<file path="config.mk">
export PLATFORM = ihp-sg13g2
export DESIGN_NAME = fifo_wr_arbiter
export DESIGN_NICKNAME = d
export VERILOG_FILES = /design/src/rtl/fifo_wr_arbiter.sv
export SDC_FILE = /design/constraint.sdc
export NUM_CORES = 1
export LEC_CHECK = 0
export BUFFER_PORTS_ARGS = -buffer_cell sg13g2_buf_2
export CAP_MARGIN = 20
export CELL_PAD_IN_SITES_DETAIL_PLACEMENT = 0
export CELL_PAD_IN_SITES_GLOBAL_PLACEMENT = 1
export CORE_MARGIN = 25
export CORE_UTILIZATION = 35
export CTS_BUF_LIST = sg13g2_buf_16
export DETAILED_ROUTE_END_ITERATION = 12
export PLACE_DENSITY = 0.83
export RECOVER_POWER = 25
export SLEW_MARGIN = 20
export SYNTH_ARGS = -nofsm -noshare
export SYNTH_HDL_FRONTEND = slang
export SYNTH_SLANG_ARGS = --single-unit
</file>
<file path="constraint.sdc">
create_clock -name CLK -period 3.2 [get_ports CLK]
set_clock_uncertainty 0.2 [all_clocks]
set_input_delay 0.64 -clock CLK [delete_from_list [all_inputs] [get_ports CLK]]
set_output_delay 0.64 -clock CLK [all_outputs]
set_load 0.05 [all_outputs]
</file>
<file path="src/rtl/fifo_wr_arbiter.sv">
// Round-robin arbiter funnelling N_REQ bursty write requesters into one FIFO write port.
// One owner at a time; a grant ends on LAST or after MAX_BURST beats, with one idle cycle between grants.
module fifo_wr_arbiter #(
  parameter int length    = 16,
  parameter int N_REQ     = 4,
  parameter int MAX_BURST = 8
) (
  input  logic                      CLK,
  input  logic                      RESET,
  input  logic [N_REQ-1:0]          VALID,
  input  logic [N_REQ*length-1:0]   DATA,
  input  logic [N_REQ-1:0]          LAST,
  output logic [N_REQ-1:0]          READY,
  input  logic                      FIFO_FULL,
  output logic                      FIFO_WR,
  output logic [length-1:0]         FIFO_DATA,
  output logic [N_REQ-1:0]          GRANT,
  output logic [7:0]                BEAT_CNT
);

  localparam int IW = $clog2(N_REQ);

  localparam logic [0:0] ST_ARB  = 1'b0;
  localparam logic [0:0] ST_XFER = 1'b1;

  // Handshake: a beat moves on a rising edge where the owner has VALID high and READY is high;
  // READY is only ever high for the owner and only while the FIFO is not full.

  logic [0:0]       r_state;
  logic [IW-1:0]    r_owner;
  logic [IW-1:0]    r_last_owner;
  logic [N_REQ-1:0] r_grant;
  logic [7:0]       r_beat_cnt;

  logic             w_found;
  logic [IW-1:0]    w_pick;
  int               w_idx;
  logic             w_xfer;
  logic             w_beat;
  logic             w_at_max;
  logic             w_release;

  // Round-robin search starting just after the previous owner.
  always_comb begin
    w_found = 1'b0;
    w_pick  = '0;
    w_idx   = 0;
    for (int k = 0; k < N_REQ; k++) begin
      w_idx = int'(r_last_owner) + 1 + k;
      if (w_idx >= N_REQ) w_idx = w_idx - N_REQ;
      if (!w_found && VALID[w_idx[IW-1:0]]) begin
        w_found = 1'b1;
        w_pick  = w_idx[IW-1:0];
      end
    end
  end

  // Outputs are gated by RESET so an abandoned burst cannot write during the reset cycle.
  assign w_xfer    = (r_state == ST_XFER) && !RESET;
  assign w_beat    = w_xfer && VALID[r_owner] && !FIFO_FULL;
  assign w_at_max  = (({1'b0, r_beat_cnt} + 9'd1) == 9'(MAX_BURST));
  assign w_release = w_beat && (LAST[r_owner] || w_at_max);

  assign READY     = r_grant & {N_REQ{w_xfer && !FIFO_FULL}};
  assign FIFO_WR   = w_beat;
  assign FIFO_DATA = DATA[r_owner*length +: length];
  assign GRANT     = r_grant;
  assign BEAT_CNT  = r_beat_cnt;

  always_ff @(posedge CLK) begin
    if (RESET) begin
      r_state      <= ST_ARB;
      r_owner      <= '0;
      r_grant      <= '0;
      r_beat_cnt   <= '0;
      r_last_owner <= IW'(N_REQ - 1);
    end else begin
      case (r_state)
        ST_ARB: begin
          if (w_found) begin
            r_state    <= ST_XFER;
            r_owner    <= w_pick;
            r_grant    <= {{(N_REQ-1){1'b0}}, 1'b1} << w_pick;
            r_beat_cnt <= '0;
          end
        end
        default: begin
          if (w_release) begin
            r_state      <= ST_ARB;
            r_grant      <= '0;
            r_beat_cnt   <= '0;
            r_last_owner <= r_owner;
          end else if (w_beat) begin
            r_beat_cnt <= r_beat_cnt + 8'd1;
          end
        end
      endcase
    end
  end

endmodule

</file>
==> results of run 1 <==
## how the worst min path moves through the flow
stage / from / end / slack (ps) / depth (start not counted)
2_1_floorplan: r_last_owner[0] / r_last_owner[0] / 130 / 2
3_3_place_gp: GRANT[3] / GRANT[3] / 100 / 2
3_5_place_dp: GRANT[3] / GRANT[3] / 90 / 2
4_1_cts: GRANT[3] / GRANT[3] / 100 / 2
5_1_grt: GRANT[3] / GRANT[3] / 120 / 2
6_report: GRANT[3] / GRANT[3] / 100 / 2
## layout make-up
type / instances / area, um2 / share of cell area [%]
Clock inverter: 3 / 16.33 / 0.4253
Inverter: 5 / 32.66 / 0.8507
Clock buffer: 5 / 226.8 / 5.907
Sequential cell: 17 / 832.8 / 21.69
Timing Repair Buffer: 117 / 1023 / 26.65
Tie cell: 17 / 123.4 / 3.214
Multi-Input combinational cell: 114 / 1584 / 41.26
## critical path, delay by kind of cell, from the launching register on
kind / cells / cell delay, ps
buf+inv: 2 / 540
mux: 1 / 330
flops: 1 / 340
## metrics by stage
step	utilization (%)	power [mW]	instance area (um2)	worst slack (ps)	hold WS [ps]
3_3_place_gp	51.05	0.5048	3627	1083	96.09
4_1_cts	54.47	0.8207	3870	993.5	101.4
5_1_grt	54.03	0.8413	3839	935.2	117.7
6_report	54.03	0.8153	3839	1019	95.43
2_1_floorplan	-	0.4409	2720	1310	125.5
3_5_place_dp	51.05	0.5070	3627	1061	94.43
## where the power goes
group / switching [mW] / internal [mW]
Sequential: 0.00658 / 0.295
Clock: 0.0811 / 0.230
Combinational: 0.109 / 0.0941
Total: 0.196 / 0.619
## cells by family after synthesis
logic type	synth area share, %
mux	27.74
buf+inv	6.481
compound gates	10.10
flops	31.99
simple gates	23.42
other cells	0.2788
## metal layers
metal | vias to the layer above | global-route usage (%) | share of wire (%)
Metal5 | - | 0 | 0
Metal1 | 828 | - | -
Metal3 | 33 | 7.802 | 33
Metal2 | 740 | 19.28 | 65
Metal4 | 0 | 0.2027 | 1.8
## cells in the mapped netlist, types with 4 or more instances
master | n | area share [%]
sg13g2_dfrbpq_1 | 17 | 32
sg13g2_nor2_1 | 18 | 5.0
sg13g2_nor2b_1 | 5 | 1.7
sg13g2_nor3_1 | 7 | 2.4
sg13g2_nand3_1 | 11 | 3.8
sg13g2_o21ai_1 | 13 | 4.5
sg13g2_a21oi_1 | 11 | 3.8
sg13g2_buf_4 | 5 | 2.8
sg13g2_and2_1 | 6 | 2.1
sg13g2_inv_1 | 4 | 0.84
sg13g2_mux4_1 | 18 | 26
sg13g2_nand2_1 | 5 | 1.4
## layout by cell type (no fill, tap or decap)
| cell | instances |
|---|---|
| sg13g2_nand3_1 | 11 |
| sg13g2_buf_2 | 96 |
| sg13g2_buf_1 | 21 |
| sg13g2_a21o_1 | 1 |
| sg13g2_nor3_1 | 7 |
| sg13g2_nand3b_1 | 3 |
| sg13g2_or4_1 | 1 |
| sg13g2_nor4_1 | 2 |
| sg13g2_mux4_1 | 18 |
| sg13g2_or2_1 | 1 |
| sg13g2_nor2_1 | 18 |
| sg13g2_tiehi | 17 |
| sg13g2_o21ai_1 | 13 |
| sg13g2_a22oi_1 | 3 |
| sg13g2_mux2_1 | 2 |
| sg13g2_nand2_1 | 5 |
| sg13g2_nor2b_1 | 5 |
| sg13g2_dfrbpq_1 | 17 |
| sg13g2_and2_1 | 6 |
| sg13g2_and3_1 | 1 |
| sg13g2_nand2b_1 | 2 |
| sg13g2_inv_1 | 7 |
| sg13g2_nor3_2 | 2 |
| sg13g2_buf_16 | 5 |
| sg13g2_nand4_1 | 2 |
| sg13g2_inv_4 | 1 |
| sg13g2_a21oi_1 | 11 |
## sequential cells by signal, summed over array words and instances, names as in the netlist
signal        flops
BEAT_CNT          8
GRANT             4
r_last_owner      2
r_owner           2
r_state           1
==> out/summary.md, run 1 <==
TritonCTS built the clock tree. The final hold violation count is 0. The synthesized netlist contains 29 unique library cells. The worst setup path is launched from a flop. The share of the cycle needed by the critical path after routing works out to 68.15%. The worst register-to-register path begins at r_owner[0]. Clock-pin slew was measured on the worst setup and hold paths at 20 ps.

The logs give 0 for the number of well-tap cells placed and 12540 um for the global-route wire length before repair. Pin placement for this block handled 108 I/O pins. Once the floorplan was initialized, standard cells occupied 36.64% of the core. The worst register-to-register path has a depth of 6. The Metal4 layer wire length in the routed design is 161 um, and the total of fill cells in the finished design is 428. STA puts the critical path data arrival time at 1340 ps. In the global route stage, overall resource usage came out at 6.463%.

The run gives 0.007105 mm2 as the core box area. The flow ran to the end, and the final reports show no timing, DRC or antenna violations. Die width: 136.3 um. The worst setup path is of the reg -> out kind. The total number of placement rows is 22, and the layout overhead on the synthesized area is 47.46%.

Ratio of total power to cell area: 212.3 mW/mm2. In the final routing, the length of wire on Metal2 measures 5677 um. In the routed layout, each cell is associated on average with a via count of 5.759. The tools report the kind of end point of the critical path as an output pin. The area of the mapped netlist is 0.002604 mm2, and the standby leakage power is 223.4 nW.

The run gives 0 as the final count of pins violating max slew. The setup TNS is 0 ps, and the number of standard cells after synthesis is 148. At the end of routability-driven placement, the weighted congestion stood at 0.5392. The tools report the worst relative slew slack as 84.26%. The count of nets left with antenna violations once routing finished came out at 0. The total of hold buffers inserted after clock tree synthesis was 0. The clock network latency to the later pin of the worst-skew pair was 140 ps. Entering global routing, the biggest net connects 9 pins.

The slowest stage of the critical path belongs to the cell sg13g2_buf_1. For the first-pass detailed-route iteration total, the log shows 4. The count of non-filler cells in the finished layout was 278; the overall routed net length was 8708 um. From bottom edge to top edge, the die measures 136.3 um. The H-tree was split into 2 levels. After the first detailed-routing iteration, the DRC count stood at 97.

The number of max-cap violations was 0; the number of remaining DRC errors was 0. For the number of clock sinks, the log shows 17. The logs give 7485 um for the detailed placement HPWL and 1601 for the via count. The mean post-synth cell area is 17.59 um2. The run gives 2869 um as the Metal3 wirelength from detailed routing.

Dividing the detail-routed wire length by the instance count gives 31.32 um. The tools report the maximum root-to-sink buffer count as 2. After layout, the minimum clock period comes to 2181 ps. The tools report the initial antenna violation count as 0. In this run, CTS created clock tree buffers numbering 5.

Setup repair after global routing left no endpoint under its margin. The total overflow left after global routing is 0. Data on the critical path is required at its endpoint by 2360 ps. The largest stage delay on the critical path was 390 ps; the sequential-to-total area share from yosys stat was 31.99%.

Final number of setup-violating endpoints: 0. In this run the worst setup path begins at r_owner[0]. For this run, the leading register cell type out of synthesis is sg13g2_dfrbpq_1.

Transition at the pin with the smallest max-transition slack: 394.6 ps. The maximum clock frequency was 458.6 MHz. The worst hold path belongs to the class reg -> reg. The critical path ends at FIFO_DATA[10]. The number of global-route vias before repair was 1657; the share of post-route cells with drive strength above 1 was 37.41%.

The run gives 1 as the count of synthesis-stage warnings from yosys. The cell count after placement is 270. The number of max-fanout violations in the final report was 0; the number of diodes added for antenna fixing was 0. The tools report the end of the worst register-to-register path as GRANT[0]. Counting flops and latches in the post-synthesis netlist gives 17. Area of the die: 0.01856 mm2. The number of setup buffers added after CTS is 0. Register-to-register setup slack: 1110 ps. After the last flow step, the layout net total stands at 352. Of all nets on the critical path, the largest fanout is 8.

Clock tree synthesis selected as its root buffer the cell sg13g2_buf_16. In this run the tool buffered the top-level ports with 107 buffer cells. Traced cell by cell, the critical path runs through buf_1 -> mux4_1 -> buf_2. After clock tree synthesis, the repair step resized 0 gates. The worst voltage drop across the vdd grid is 1341 uV.
Power figures use the tool's default switching activity.
==> run 2: changes to the inputs <==
--- a/config.mk
+++ b/config.mk
@@ -5,15 +5,16 @@
 export SDC_FILE = /design/constraint.sdc
 export NUM_CORES = 1
 export LEC_CHECK = 0
+export ABC_AREA = 1
 export BUFFER_PORTS_ARGS = -buffer_cell sg13g2_buf_2
 export CAP_MARGIN = 20
 export CELL_PAD_IN_SITES_DETAIL_PLACEMENT = 0
 export CELL_PAD_IN_SITES_GLOBAL_PLACEMENT = 1
 export CORE_MARGIN = 25
-export CORE_UTILIZATION = 35
+export CORE_UTILIZATION = 29
 export CTS_BUF_LIST = sg13g2_buf_16
 export DETAILED_ROUTE_END_ITERATION = 12
-export PLACE_DENSITY = 0.83
+export PLACE_DENSITY = 0.74
 export RECOVER_POWER = 25
 export SLEW_MARGIN = 20
 export SYNTH_ARGS = -nofsm -noshare
==> constraint.sdc (replaced) <==
create_clock -name CLK -period 1.8 [get_ports CLK]
set_clock_uncertainty 0.2 [all_clocks]
set_input_delay 0.36 -clock CLK [delete_from_list [all_inputs] [get_ports CLK]]
set_output_delay 0.36 -clock CLK [all_outputs]
set_load 0.05 [all_outputs]
==> out/summary.md, run 2 <==
The clock network latency to the later pin of the worst-skew pair was 130 ps (was 140 ps); the maximum root-to-sink buffer count was 2 (unchanged). The most common cell after layout, fill and taps aside was sg13g2_buf_2 (unchanged). Transition at the pin with the smallest max-transition slack: 246.3 ps (was 394.6 ps). The antenna violation net count after detailed routing is 0 (unchanged), and the final count of pins violating max slew is 0 (unchanged). Number of clock sinks: 17 (unchanged).

The number of max-fanout violations in the final report came out at 0 (unchanged). The run gives 90.18% (was 84.26%) as the worst relative slew slack. The number of distinct standard cells referenced by the synthesized netlist was 29 (unchanged). The sequential-to-total area share from yosys stat is 27.89% (was 31.99%), and the height of the chip is 151.5 um (was 136.3 um).

The tools report the startpoint kind of the worst setup timing path as a flop (unchanged). For the portion of total power attributed to combinational logic, the log shows 32.0% (was 24.9%). The clock-pin slew reported for the worst setup and hold paths after clock tree synthesis is 20 ps (about the same). The run gives 0.002987 mm2 (was 0.002604 mm2) as the area of the mapped netlist. The number of flip-flops in the largest register came out at 8 (unchanged). Kind of end point of the critical path: an output pin (unchanged). The net switching power of the design was 0.4977 mW (was 0.1965 mW).

The number of placed I/O pins was 108 (unchanged). The core box area is 0.009907 mm2 (was 0.007105 mm2). The layout overhead on the synthesized area was 43.20% (was 47.46%); the detailed placement HPWL was 8058 um (was 7485 um). The area share of the leading cell type in the synthesized netlist works out to 27.89% (was 31.99%).

The CTS root buffer was sg13g2_buf_16 (unchanged). The area of the die came out at 0.02295 mm2 (was 0.01856 mm2). The flow ran to the end, and the final reports show no timing, DRC or antenna violations. The run gives 0 (unchanged) as the number of remaining DRC errors.

The total of hold buffers inserted after clock tree synthesis came out at 0 (unchanged). The run gives 1992 (was 1601) as the via count. The number of CTS-inserted buffers was 5 (unchanged); the maximum fanout encountered on the critical timing path was 8 (unchanged).

Count of H-tree levels built during CTS: 2 (unchanged). The share of the cycle needed by the critical path after routing was 92.74%; the first-iteration detailed-routing DRC count was 94 (was 97). The run gives 1.113 mW (was 0.6186 mW) as the internal power.

First-pass detailed-route iteration total: 4 (unchanged). Worst-case setup margin in the final layout: 130.8 ps (was 1019 ps). The portion of total power attributed to sequential cells came out at 34.2% (was 36.9%). The most used flip-flop cell after synthesis is sg13g2_dfrbpq_1 (unchanged). The critical path required time is 1240 ps (was 2360 ps). Number of max-cap violations: 0 (unchanged).

The number of standard cells after synthesis is 258 (was 148), and the final number of setup-violating endpoints is 0 (unchanged). The run gives 0 (unchanged) as the number of diodes added for antenna fixing. The most common cell in the netlist is sg13g2_nand2_1.

The setup TNS is 0 ps (unchanged), and the ratio of total power to cell area is 376.7 mW/mm2 (was 212.3 mW/mm2). The effective utilization at floorplan was 30.15% (was 36.64%); the final critical path time including I/O delays and setup was 1669 ps. Most common library cells after synthesis: sg13g2_nand2_1 (59), sg13g2_a21oi_1 (48), sg13g2_nor2_1 (22) (was sg13g2_mux4_1 (18), sg13g2_nor2_1 (18), sg13g2_dfrbpq_1 (17)). Based on the critical path, the design can be clocked at up to 599.1 MHz. The number of well-tap cells placed was 0 (unchanged). The total number of placement rows is 26 (was 22).

The die width was 151.5 um (was 136.3 um); the standby leakage power was 371.4 nW (was 223.4 nW). The run gives 0.6208 (was 0.5392) as the final estimated routing congestion in global placement. For the clock share of power, the log shows 33.8% (was 38.2%).

TritonCTS built the clock tree. Via count normalized by instance count: 5.043 (was 5.759). The tools report the largest net degree at the start of global routing as 9 (unchanged). Type of the worst setup path: reg -> out (unchanged). The type of the tightest min-delay check was reg -> reg (unchanged). The flop and latch count out of synthesis is 17 (unchanged).

The placed standard-cell area is 0.004052 mm2 (was 0.003627 mm2), and the count of synthesis-stage warnings from yosys is 1 (unchanged). The tools report the net count reported at finish as 469 (was 352). Main area contributors after synthesis: sg13g2_dfrbpq_1 (28%), sg13g2_a21oi_1 (15%), sg13g2_nand2_1 (14%) (was sg13g2_dfrbpq_1 (32%), sg13g2_mux4_1 (26%), sg13g2_nor2_1 (5.0%)).

The tools report the worst voltage drop across the vdd grid as 2849 uV (was 1341 uV). The tools report the worst slack at placement as 188.3 ps (was 1061 ps). The initial antenna violation count is 0 (unchanged).

The library cell with the largest summed area after synthesis was sg13g2_dfrbpq_1 (unchanged). The global-route wire length before repair was 13870 um (was 12540 um); the total of fill cells in the finished design was 662 (was 428). The overall routed net length is 9333 um (was 8708 um), and the aggregate global routing overflow is 0 (unchanged). The run gives 0 (unchanged) as the final hold violation count.

Most frequent cells in the layout: sg13g2_buf_2 (98), sg13g2_nand2_1 (59), sg13g2_a21oi_1 (48) (was sg13g2_buf_2 (96), sg13g2_buf_1 (21), sg13g2_nor2_1 (18), sg13g2_mux4_1 (18)). The mean post-synth cell area was 11.58 um2 (was 17.59 um2); the detailed-route wire length per cell was 23.63 um (was 31.32 um). The run gives 2079 (was 1657) as the number of global-route vias before repair.

The logs give 1.611 mW (was 0.8153 mW) for the power after layout and 0.004277 mm2 (was 0.003839 mm2) for the final instance area. The tools report the arrival time at the worst endpoint as 1110 ps (was 1340 ps). Setup repair after global routing left no endpoint under its margin. The number of buffer cells added on primary ports came out at 107 (unchanged).

The global routing usage summed across all routing layers was 5.378% (was 6.463%); the net switching fraction of the power was 30.90% (was 24.10%). The share of post-route cells with drive strength above 1 was 31.90% (was 37.41%).
[run 2: timing repair]
action / CTS / global route
endpoints found under the hold margin: 0 / 0
setup endpoints to repair: 0 / 14
resized for setup: 0 / 2
setup buffers: 0 / 0
[run 2: final cells by class]
type | count | area (um2) | share of cell area, %
Tie cell | 17 | 123.4 | 2.885
Multi-Input combinational cell | 209 | 1851 | 43.28
Clock inverter | 3 | 16.33 | 0.3818
Timing Repair Buffer | 126 | 1092 | 25.54
Inverter | 18 | 134.3 | 3.140
Sequential cell | 17 | 832.8 | 19.47
Clock buffer | 5 | 226.8 | 5.303
[run 2: power by group through the flow]
| stage | logic (mW) | clock network [mW] | registers, mW |
|---|---|---|---|
| 4_1_cts | 0.520 | 0.550 | 0.551 |
| 2_1_floorplan | 0.330 | 0 | 0.566 |
| 3_3_place_gp | 0.517 | 0 | 0.554 |
| 5_1_grt | 0.565 | 0.571 | 0.554 |
| 6_report | 0.516 | 0.545 | 0.550 |
| 3_5_place_dp | 0.518 | 0 | 0.554 |
[run 2: cells by family after synthesis]
| logic type | synth area share [%] |
|---|---|
| compound gates | 24.10 |
| xor+xnor | 1.945 |
| buf+inv | 9.905 |
| flops | 27.89 |
| other cells | 0.2431 |
| simple gates | 35.91 |
[run 2: stage by stage]
| step | util [%] | hold slack, ps | instances |
|---|---|---|---|
| 2_1_floorplan | - | 99.61 | 274 |
| 3_3_place_gp | 40.90 | 125.2 | 387 |
| 3_5_place_dp | 40.90 | 115.5 | 387 |
| 4_1_cts | 43.35 | 130.0 | 395 |
| 5_1_grt | 43.17 | 160.2 | 395 |
| 6_report | 43.17 | 128.8 | 395 |
[run 2: worst max-delay path: stages (launching register included)]
cell	delay, ps
sg13g2_dfrbpq_1	240
sg13g2_inv_2	90
sg13g2_buf_2	130
sg13g2_buf_1	170
sg13g2_nand2_1	80
sg13g2_a22oi_1	90
sg13g2_buf_2	170
[run 2: routing by layer]
layer / track usage (%) / vias to the layer above / wire length (um)
Metal1: - / 1136 / -
Metal2: 11.53 / 841 / 4312
Metal3: 10.08 / 15 / 4984
Metal4: 0 / 0 / 36
Metal5: 0 / - / 0
[run 2: worst paths after layout]
kind | startpoint | to | slack, ps | cells after the start
worst min register to register | GRANT[3] | GRANT[3] | 130 | 2
worst max-delay path | r_owner[0] | FIFO_DATA[3] | 130 | 6
worst max register to register | r_last_owner[0] | GRANT[1] | 250 | 10
worst min-delay path | GRANT[3] | GRANT[3] | 130 | 2
==> run 3: changes to the inputs <==
--- a/config.mk
+++ b/config.mk
@@ -10,7 +10,6 @@
 export CAP_MARGIN = 20
 export CELL_PAD_IN_SITES_DETAIL_PLACEMENT = 0
 export CELL_PAD_IN_SITES_GLOBAL_PLACEMENT = 1
-export CORE_MARGIN = 25
 export CORE_UTILIZATION = 29
 export CTS_BUF_LIST = sg13g2_buf_16
 export DETAILED_ROUTE_END_ITERATION = 12
==> out/summary.md, run 3 (synthesis results as in run 2) <==
The tools report the maximum root-to-sink buffer count as 2 (unchanged). Setup repair after global routing left no endpoint under its margin. The number of remaining DRC errors is 0 (unchanged).

The tools report the effective utilization at floorplan as 30.15% (unchanged). The final core utilization is 43.35% (was 43.17%). The setup TNS came out at 0 ps (unchanged).

Number of clock sinks: 17 (unchanged). The source of the worst register-to-register timing path was BEAT_CNT[0] (was r_last_owner[0]). The tools report the number of max-fanout violations in the final report as 0 (unchanged). The tools report the number of CTS-inserted buffers as 5 (unchanged).

The logs give 8649 um (was 9333 um) for the overall routed net length and 1240 ps (about the same) for the critical path required time. The maximum fanout encountered on the critical timing path works out to 8 (unchanged). The logs give 2 (unchanged) for the count of H-tree levels built during CTS and 0 (unchanged) for the number of diodes added for antenna fixing. For the global-route wire length before repair, the log shows 13360 um (was 13870 um). TritonCTS built the clock tree. The final hold violation count is 0 (unchanged), and the cell count of the worst reg-to-reg path is 11 (was 10). The run gives 0 (unchanged) as the aggregate global routing overflow. The detailed-route wire length per cell came out at 21.79 um (was 23.63 um).

The tools report the total of fill cells in the finished design as 668 (was 662). Final critical path time including I/O delays and setup: 1662 ps (was 1669 ps). End of the worst register-to-register path: BEAT_CNT[2] (was GRANT[1]).

The global routing usage summed across all routing layers is 6.453% (was 5.378%), and the sequential cell area is 832.8 um2 (unchanged). The worst relative slew slack is 89.87% (was 90.18%), and the worst slack at placement is 203.9 ps (was 188.3 ps). Most frequent cells in the layout: sg13g2_buf_2 (101), sg13g2_nand2_1 (59), sg13g2_a21oi_1 (48) (was sg13g2_buf_2 (98), sg13g2_nand2_1 (59), sg13g2_a21oi_1 (48)). The die width was 136.5 um (was 151.5 um); the register-to-register setup slack was 260 ps (was 250 ps). The core box area came out at 0.009907 mm2 (unchanged). The flow ran to the end, and the final reports show no timing, DRC or antenna violations. The standby leakage power was 367.4 nW (was 371.4 nW).

Antenna violation net count after detailed routing: 0 (unchanged). The maximum clock frequency came out at 601.5 MHz (was 599.1 MHz). The run gives 0.004064 mm2 (was 0.004052 mm2) as the placed standard-cell area. Startpoint kind of the worst setup timing path: a flop (unchanged). The tools report the final count of pins violating max slew as 0 (unchanged).

The largest net degree at the start of global routing is 9 (unchanged). The first-pass detailed-route iteration total was 4 (unchanged); the height of the chip was 136.5 um (was 151.5 um). The type of the worst setup path was reg -> out (unchanged). The tools report the number of max-cap violations as 0 (unchanged).

Arrival time at the worst endpoint: 1100 ps (was 1110 ps). The share of post-route cells with drive strength above 1 came out at 32.24% (was 31.90%). The type of the tightest min-delay check was reg -> reg (unchanged). The number of flip-flops in the largest register was 8 (unchanged); the number of buffer cells added on primary ports was 107 (unchanged).

The area of the die is 0.01863 mm2 (was 0.02295 mm2). The detailed placement HPWL was 7403 um (was 8058 um); the number of buffers inserted to repair setup after CTS was 0 (unchanged). The tools report the final number of setup-violating endpoints as 0 (unchanged).

The total of hold buffers inserted after clock tree synthesis was 0 (unchanged); the ratio of total power to cell area was 375.8 mW/mm2 (was 376.7 mW/mm2). Total number of placement rows: 26 (unchanged). The logs give 0 (unchanged) for the number of well-tap cells placed and 108 (unchanged) for the number of placed I/O pins.

The area of the multi-input gates is 0.001851 mm2 (unchanged). Most common cell after layout, fill and taps aside: sg13g2_buf_2 (unchanged). The share of the cycle needed by the critical path after routing came out at 92.36% (was 92.74%). The endpoint of the worst hold-timing path is GRANT[3] (unchanged).

The CTS root buffer was sg13g2_buf_16 (unchanged). Start point of the worst hold path: GRANT[3] (unchanged). The clock-pin slew reported for the worst setup and hold paths after clock tree synthesis is 20 ps (about the same), and the net count reported at finish is 471 (was 469). The hold path depth was 2 (unchanged). The kind of end point of the critical path is an output pin (unchanged). The worst-case setup margin in the final layout was 137.5 ps (was 130.8 ps); the first-iteration detailed-routing DRC count was 98 (was 94).

The via count normalized by instance count came out at 5.050 (was 5.043). The via count is 2005 (was 1992), and the final instance area is 0.004295 mm2 (was 0.004277 mm2). The initial antenna violation count came out at 0 (unchanged).

Layout overhead on the synthesized area: 43.80% (was 43.20%). For the clock network latency to the later pin of the worst-skew pair, the log shows 130 ps (about the same). The worst hold slack across all endpoints was 124.9 ps (was 128.8 ps); the worst voltage drop across the vdd grid was 5793 uV (was 2849 uV).

The transition at the pin with the smallest max-transition slack was 253.9 ps (was 246.3 ps); the final estimated routing congestion in global placement was 0.6251 (was 0.6208). The number of global-route vias before repair came out at 2116 (was 2079).
==> run 3: changes by cell type in the layout (fill, tap and decap cells not counted) <==
cell / before / now
sg13g2_buf_2: 98 / 101
sg13g2_inv_2: 3 / 2
sg13g2_buf_1: 28 / 27
sg13g2_inv_1: 15 / 16
==> run 3: power by group <==
part	switching (mW)	internal (mW)
registers	0.0164	0.534
logic	0.346	0.173
clock network	0.136	0.409
==> run 3: worst max path at each step <==
stage | startpoint | end | slack [ps]
floorplan | RESET | BEAT_CNT[5] | 190
finish | r_owner[0] | FIFO_DATA[12] | 140
CTS | r_owner[0] | FIFO_DATA[8] | 60
global placement | r_owner[0] | FIFO_DATA[13] | 210
detailed placement | r_owner[0] | FIFO_DATA[8] | 200
global route | r_owner[0] | FIFO_DATA[6] | 7
==> run 3: per-layer routing <==
layer	part of all wire (%)	global-route usage, %	wire, um
Metal2	48	14.45	4177
Metal3	51	11.63	4414
Metal4	0.66	0	57
Metal5	0	0	0
==> run 3: stage by stage <==
step                instances  power [mW]
floorplan                 274      0.8960
global route              397       1.688
finish                    397       1.614
detailed placement        389       1.072
CTS                       397       1.624
global placement          389       1.071
==> run 3: what timing repair did <==
action | CTS | global route
setup endpoints to repair | 0 | 12
endpoints found under the hold margin | 0 | 0
resized for setup | 0 | 4
==> run 3: final cells by class <==
type	count	area share, %
clock buffer	5	5.281
clock inverter	3	0.3802
inverter	18	3.084
multi-input combinational	209	43.09
sequential	17	19.39
tie	17	2.873
timing repair buffer	128	25.90
==> run 3: worst max-delay path: stages (launching register included) <==
cell             delay (ps)
sg13g2_dfrbpq_1         250
sg13g2_inv_1            110
sg13g2_buf_2            150
sg13g2_buf_2            140
sg13g2_nand2_1           60
sg13g2_a22oi_1           90
sg13g2_buf_2            170
